--- src/rtl/countdown_timer_if.sv ---
// Command/status bundle of the countdown timer.
// master drives commands, slave (the timer) returns status.
interface countdown_timer_if #(
    parameter int WIDTH   = 8,
    parameter int PRESC_W = 4
);
    logic               act;
    logic               load;
    logic [WIDTH-1:0]   load_val;
    logic [PRESC_W-1:0] presc;
    logic               start;
    logic               stop;
    logic               auto_reload;
    logic               ack;
    logic [WIDTH-1:0]   out;
    logic               busy;
    logic               tc;
    logic               done;

    modport master (
        output act, load, load_val, presc,
        output start, stop, auto_reload, ack,
        input  out, busy, tc, done
    );

    modport slave (
        input  act, load, load_val, presc,
        input  start, stop, auto_reload, ack,
        output out, busy, tc, done
    );
endinterface

--- src/rtl/countdown_timer.sv ---
// Loadable prescaled down-counter with a one-cycle terminal-count
// pulse, sticky done flag and optional periodic auto-reload.
module countdown_timer #(
    parameter int WIDTH   = 8,
    parameter int PRESC_W = 4
) (
    input logic              clk,
    input logic              reset,
    countdown_timer_if.slave bus
);
    typedef enum logic [1:0] {
        IDLE,
        RUN,
        DONE
    } state_t;

    state_t             state, state_n;
    logic [WIDTH-1:0]   cnt, cnt_n;
    logic [WIDTH-1:0]   reload, reload_n;
    logic [PRESC_W-1:0] pcnt, pcnt_n;
    logic               tc, tc_n;
    logic               done, done_n;
    logic               tick;
    logic               cnt_zero;
    logic               reload_zero;

    always_ff @(posedge clk or posedge reset) begin
        if (reset) begin
            state  <= IDLE;
            cnt    <= '0;
            reload <= '0;
            pcnt   <= '0;
            tc     <= 1'b0;
            done   <= 1'b0;
        end else begin
            state  <= state_n;
            cnt    <= cnt_n;
            reload <= reload_n;
            pcnt   <= pcnt_n;
            tc     <= tc_n;
            done   <= done_n;
        end
    end

    // >= so that lowering presc mid-count still ticks promptly
    assign tick        = bus.act && (pcnt >= bus.presc);
    assign cnt_zero    = (cnt == '0);
    assign reload_zero = (reload == '0);

    always_comb begin
        state_n  = state;
        cnt_n    = cnt;
        reload_n = reload;
        pcnt_n   = pcnt;
        tc_n     = 1'b0;
        done_n   = done & ~bus.ack;
        unique case (state)
            IDLE: begin
                if (!bus.stop) begin
                    if (bus.load) begin
                        reload_n = bus.load_val;
                        cnt_n    = bus.load_val;
                    end else if (bus.start && !cnt_zero) begin
                        state_n = RUN;
                        pcnt_n  = '0;
                    end
                end
            end
            RUN: begin
                if (bus.stop) begin
                    state_n = IDLE;
                    pcnt_n  = '0;
                end else begin
                    if (bus.load) begin
                        reload_n = bus.load_val;
                    end
                    if (tick) begin
                        pcnt_n = '0;
                        if (cnt > WIDTH'(1)) begin
                            cnt_n = cnt - WIDTH'(1);
                        end else begin
                            tc_n   = 1'b1;
                            done_n = 1'b1;
                            if (bus.auto_reload && !reload_zero) begin
                                cnt_n = reload;
                            end else begin
                                cnt_n   = '0;
                                state_n = DONE;
                            end
                        end
                    end else if (bus.act) begin
                        pcnt_n = pcnt + PRESC_W'(1);
                    end
                end
            end
            DONE: begin
                if (bus.stop) begin
                    state_n = IDLE;
                end else if (bus.load) begin
                    reload_n = bus.load_val;
                    cnt_n    = bus.load_val;
                    state_n  = IDLE;
                end else if (bus.start && !reload_zero) begin
                    cnt_n   = reload;
                    pcnt_n  = '0;
                    state_n = RUN;
                end else if (bus.ack) begin
                    state_n = IDLE;
                end
            end
            default: begin
                state_n = IDLE;
            end
        endcase
    end

    assign bus.out  = cnt;
    assign bus.busy = (state == RUN);
    assign bus.tc   = tc;
    assign bus.done = done;
endmodule

--- src/flat_wrapper.sv ---
// flat-port wrapper written by rule: the top's interface ports become plain ports
module countdown_timer_flat 
#(
    parameter int WIDTH   = 8,
    parameter int PRESC_W = 4
)
  (clk, reset, bus_act, bus_load, bus_load_val, bus_presc, bus_start, bus_stop, bus_auto_reload, bus_ack, bus_out, bus_busy, bus_tc, bus_done);
  countdown_timer_if #(.WIDTH(WIDTH), .PRESC_W(PRESC_W)) bus_i ();
  input logic clk;
  input logic reset;
  input wire logic [$bits(bus_i.act)-1:0] bus_act;
  input wire logic [$bits(bus_i.load)-1:0] bus_load;
  input wire logic [$bits(bus_i.load_val)-1:0] bus_load_val;
  input wire logic [$bits(bus_i.presc)-1:0] bus_presc;
  input wire logic [$bits(bus_i.start)-1:0] bus_start;
  input wire logic [$bits(bus_i.stop)-1:0] bus_stop;
  input wire logic [$bits(bus_i.auto_reload)-1:0] bus_auto_reload;
  input wire logic [$bits(bus_i.ack)-1:0] bus_ack;
  output wire logic [$bits(bus_i.out)-1:0] bus_out;
  output wire logic [$bits(bus_i.busy)-1:0] bus_busy;
  output wire logic [$bits(bus_i.tc)-1:0] bus_tc;
  output wire logic [$bits(bus_i.done)-1:0] bus_done;
  assign bus_i.act = bus_act;
  assign bus_i.load = bus_load;
  assign bus_i.load_val = bus_load_val;
  assign bus_i.presc = bus_presc;
  assign bus_i.start = bus_start;
  assign bus_i.stop = bus_stop;
  assign bus_i.auto_reload = bus_auto_reload;
  assign bus_i.ack = bus_ack;
  assign bus_out = bus_i.out;
  assign bus_busy = bus_i.busy;
  assign bus_tc = bus_i.tc;
  assign bus_done = bus_i.done;
  countdown_timer #(.WIDTH(WIDTH), .PRESC_W(PRESC_W)) u_core (.clk(clk), .reset(reset), .bus(bus_i));
endmodule
--- config.mk ---
export PLATFORM = asap7
export DESIGN_NAME = countdown_timer_flat
export DESIGN_NICKNAME = d
export VERILOG_FILES = /design/src/rtl/countdown_timer_if.sv /design/src/rtl/countdown_timer.sv /design/src/flat_wrapper.sv
export SDC_FILE = /design/constraint.sdc
export NUM_CORES = 1
export LEC_CHECK = 0
export BUFFER_PORTS_ARGS = -buffer_cell BUFx3_ASAP7_75t_R
export CAP_MARGIN = 20
export CORE_UTILIZATION = 39
export CORNER = BC
export CTS_CLUSTER_DIAMETER = 20
export DETAILED_ROUTE_END_ITERATION = 10
export GPL_TIMING_DRIVEN = 0
export PLACE_DENSITY_LB_ADDON = 0.2
export SLEW_MARGIN = 10
export SYNTH_ARGS = -nofsm -noshare
export SYNTH_HDL_FRONTEND = slang
export SYNTH_SLANG_ARGS = --single-unit
--- constraint.sdc ---
# times in ps, capacitances in fF
create_clock -name clk -period 460 [get_ports clk]
set_input_delay 138 -clock clk [delete_from_list [all_inputs] [get_ports clk]]
set_output_delay 138 -clock clk [all_outputs]
set_load 1 [all_outputs]
---- After elaboration in Yosys (flattened, before gate mapping) ----
Cells that the tools add are included.
word-level totals
  output and inout port bits .............. 11
  logic and storage cells ................. 85
  register bits after elaboration ......... 24
  bits of input ports ..................... 20
operators by class
  eq/ne operators ......................... 17
  muxes and demuxes ....................... 40
  order comparisons ....................... 2
  reductions and logical operators ........ 15
  bitwise gates (word level) .............. 3
  $add $sub $neg .......................... 2
operator list
  cell                                                           number
  2-to-1 mux 8 bit                                               9
  2-to-1 mux 4 bit                                               9
  case mux 8 bit (3 select lines)                                1
  2-to-1 mux 2 bit                                               11
  logical NOT 8 bit                                              2
  AND reduction 7 bit                                            2
  inequality test 2 bit, second input constant                   6
  case mux 4 bit (3 select lines)                                1
  greater-than comparator 8 x 1 -> 1 bit, second input constant  1
  2-to-1 mux 1 bit                                               8
  AND reduction 8 bit                                            1
  subtractor 8 x 1 -> 8 bit, second input constant               1
  inequality test 2 x 1 -> 1 bit, second input constant          3
  inequality test 3 x 2 -> 1 bit, second input constant          2
  inequality test 3 bit, second input constant                   2
  case mux 2 bit (3 select lines)                                1
  inequality test 5 x 4 -> 1 bit, second input constant          1
  adder 4 x 1 -> 4 bit, second input constant                    1
  greater-or-equal comparator 4 bit                              1
  logical AND 1 bit                                              4
  inequality test 4 x 3 -> 1 bit, second input constant          1
  AND reduction 3 bit                                            1
  nonzero test 3 bit                                             1
  OR reduction 3 bit                                             1
  6 further kinds                                                8

---- Longest topological paths before layout ----
  depth in word-level cells ............... 8
  depth in mapped cells ................... 8
  depth with buffers taken out ............ 6

---- Least setup slack after synthesis ----
No wires, ideal clock.
  path kind ............................... input to register
  start point ............................. in bus_stop
  end point ............................... reg u_core.pcnt[1]
  path buffers ............................ 1
  stages on the path ...................... 6
  arrival time ............................ 272.4 ps
  path slack .............................. 171.9 ps
  library setup time ...................... 15.7 ps
  required time ........................... 444.3 ps
  cells stage by stage .................... BUFx2 > AND2x2 > AO221x1 > AO21x1 > OR5x1 > OAI22x1
on the way
  word-level cells in the longest chain between the ends .. 2
  elaborated cells between the ends (all ways) .. 6
  classes of those cells .................. 3 x eq/ne; 2 x mux; 1 x reduce/logical
RTL lines
  what                                                                                     line                   text
  start, declared                                                                          flat_wrapper.sv:16     input wire logic [$bits(bus_i.stop)-1:0] bus_stop;
  inequality test 4 x 3 -> 1 bit (no source line) (tied with other cells)                  -
  AND reduction 8 bit (no source line) or case mux 4 bit (3 select lines) (tied branches)  -
  end signal, assigned                                                                     countdown_timer.sv:39  pcnt <= pcnt_n;
  end, declared                                                                            countdown_timer.sv:20  logic [PRESC_W-1:0] pcnt, pcnt_n;
Parallel ways exist; a longest one is shown, timed or not.
A chain may end at the register's enable or synchronous reset.

---- Final worst setup path ----
  start point ............................. reg u_core.state[0]
  end point ............................... out bus_busy
on the way
  word-level cells in the longest chain between the ends .. 1
RTL lines
  what                          line                    text
  start, declared               countdown_timer.sv:17   state_t state, state_n;
  start signal, assigned        countdown_timer.sv:36   state <= state_n;
  equality test 2 x 1 -> 1 bit  countdown_timer.sv:118  assign bus.busy = (state == RUN);
  end, declared                 flat_wrapper.sv:20      output wire logic [$bits(bus_i.busy)-1:0] bus_busy;
Every way passes these cells.

==> key figures <==
Outcome
  • Status: completed

STA
  • Peak Freq: 3.20 GHz
  • Clk_skew: 3.23 ps
  • Least-Margin Pin Slew: 151 ps
  • Tmin final: 313 ps
  • Final setup fails: 0
  • Final TNS setup: 0 ps
  • RSZ-0062 raised after global routing: no
  • Worst rel slew slack: 52.7%
  • Final hold violations: 0
  • Final Slew Violations: 0
  • Hold slack: 42.2 ps
  • Final period util: 68.0%

Floorplanning
  • IO Pins: 31
  • Die X: 10.3 um
  • Die area: 106 sq um
  • Initial Util: 40.3%
  • Die Height: 10.3 um
  • FP Rows: 30
  • Area of the core: 66.9 sq um

Clock network
  • Hold Buf Count CTS: 0
  • Resized cells post-CTS: 0
  • CTS Sinks: 24
  • H-tree depth: 1
  • CTS tree: done
  • Post-CTS Setup Inserts: 0
  • Skew-Pair Late Insertion Delay: 36 ps
  • Clock transition at path regs: 29 ps
  • Max Root-Sink Buffers: 2
  • Clock root cell: BUFx2
  • TritonCTS Buffers: 3

Cells and area
  • Number of diodes: 0
  • Fin util: 48.4%
  • Fraction of layout cells with a size suffix above 1: 35.7%
  • FF+latch area: 9.10 sq um
  • Commonest non-fill, non-tap cell in the layout: BUFx3
  • Fin area: 32.4 sq um
  • Area grow syn2layout: 20.1%
  • Most frequent cells in the layout: 29 x BUFx3, 28 x INVx1, 24 x DFFASRHQNx1, 24 x TIEHIx1
  • Fillcell total: 388
  • Layout Nets: 274
  • Area of the multi-input gates: 15.6 sq um

Critical path
  • Worst path slowest cell: DFFASRHQNx1
  • CP Data Required Time: 322 ps
  • CP cell instances: INVx1, NAND2x1, INVx2, BUFx3
  • Crit path launch type: flip-flop
  • Worst EP arrival: 175 ps
  • CP peak stage delay: 49 ps
  • Largest fanout on the critical path: 10
  • Setup crit end kind: output pin
  • CP Class: reg -> out

Power and ir drop
  • Clk network pwr share: 8.9%
  • Internal: 0.222 mW
  • Power per standard cell area: 11300 nW/um^2
  • Static Leak: 15.6 nW
  • Sw Ratio: 39.3%
  • Comb power frac: 57.4%
  • Maximum vdd drop: 1710 uV
  • Sequential share of power: 33.8%
  • Psw: 0.144 mW

Placed design
  • DP Wirelength: 413 um
  • Dpl cell area: 32.2 sq um
  • Port Buffer Count: 28
  • Gp weighted congestion: 0.547

Route
  • Routed vias: 1992
  • Final ANT Viol Nets: 0
  • # DRC: 0
  • DRT iter0 DRCs: 40
  • Via density: 6.38
  • Initial DRT Pass Iterations: 4
  • Total Wirelength: 528 um
  • M4 Wirelength: 33 um
  • Wirelength per Cell: 1.69 um
  • Wire length on M3: 240 um
  • WL M2: 237 um

Synthesis
  • Gate count of the mapped netlist: 198
  • #FFs+latches synth: 24
  • Mean Syn Cell Area: 0.136 sq um
  • Mapped Area: 27.0 sq um
  • Synth area leader: DFFASRHQNx1
  • Main area contributors after synthesis: DFFASRHQNx1 34%, AO211x2 6.9%, AO221x1 5.9%
  • Post-synthesis sequential area ratio: 33.7%
  • Yosys Warn Count: 1
  • Netlist cell types: 32
  • Share of the synthesized area in the top cell type: 33.7%

GRT
  • GRT Overall Usage: 6.23%
  • Total gr overflow: 0
  • First-pass GRT wire length: 885 um
  • Largest net degree at the start of global routing: 25
  • Vias in the first global route: 1923

Job
  • Max-cap viol count: 0

Hold path
  • Hold WC Path Type: reg -> reg
-- cells in the mapped netlist --
library cell and number:
AOI211x1 1, AOI21x1 5, XNOR2x2 4, OR3x1 2, OA21x2 14, AND4x1 6, AND3x1 18, BUFx6f 1
AND4x2 2, OR5x1 1, AND5x1 1, TIEHIx1 1, OA31x2 4, AO32x1 2, OR2x2 2, NOR2x1 2
OR4x1 1, NAND2x1 18, OAI21x1 2, INVx1 28, DFFASRHQNx1 24, BUFx3 1, INVx2 1, OA211x2 2
AND2x2 9, BUFx2 9, AOI221x1 1, AO21x1 9, MAJx2 2, OAI22x1 6, AO211x2 8, AO221x1 11
-- registers in the layout, summed over array words and instances, names as in the netlist --
signal           cells
u_core.bus.out       8
u_core.reload        8
u_core.pcnt          4
u_core.state         2
u_core.bus.done      1
u_core.bus.tc        1
-- metal layers --
metal  track usage, %  part of all wire [%]
M7                  0                     0
M6                  0                     0
M3               11.6                    45
M5               1.75                   3.0
M4               1.31                   6.3
M2               15.7                    45
-- area by class of cell --
type	count	area share, %
plain buffers	11	2.75
clock buffers	3	0.675
inverters	29	3.96
multi-input cells	133	48.3
flip-flops and latches	24	28.1
well taps	60	5.40
tie cells	24	3.24
repair buffers	28	7.56
-- power groups by stage --
stage	Sequential, mW	Combinational [mW]	Clock, mW
3_5_place_dp	0.126	0.210	0
4_1_cts	0.123	0.211	0.0340
6_report	0.124	0.210	0.0325
2_1_floorplan	0.122	0.169	0
5_1_grt	0.126	0.220	0.0357
3_3_place_gp	0.126	0.210	0
-- worst paths after layout --
kind                                    from           endpoint  slack, ps  cells past startpoint
min in group asynchronous              reset     u_core.pcnt[3]        136                      2
hold reg to reg            u_core.bus.out[7]  u_core.bus.out[7]         42                      1
max in group asynchronous              reset   u_core.reload[3]        301                      2
hold / removal             u_core.bus.out[7]  u_core.bus.out[7]         42                      1
setup reg to reg            u_core.reload[0]  u_core.bus.out[6]        240                      6
setup / recovery             u_core.state[0]           bus_busy        147                      4
-- worst max-delay path: cells and delay by family, from the launching register on --
family                 cells  cell delay, ps
buffers and inverters      3              57
DFF                        1              49
and+or+nand+nor            1              31
-- cell families after synthesis --
family | Yosys count | share of synthesized area [%]
fa+ha+maj | 2 | 0.973
compound gates | 65 | 33.7
other cells | 1 | 0.162
buf+inv | 40 | 8.06
simple gates | 62 | 20.9
xor+xnor | 4 | 2.38
flops | 24 | 33.7
-- stage by stage --
stage,setup WS [ps],power [mW],std cells
global placement,161,0.335,309
global route,140,0.381,312
detailed placement,159,0.336,309
CTS,147,0.368,312
floorplan,172,0.291,221
finish,147,0.366,312
No activity file was read; power rests on OpenSTA's default activity.
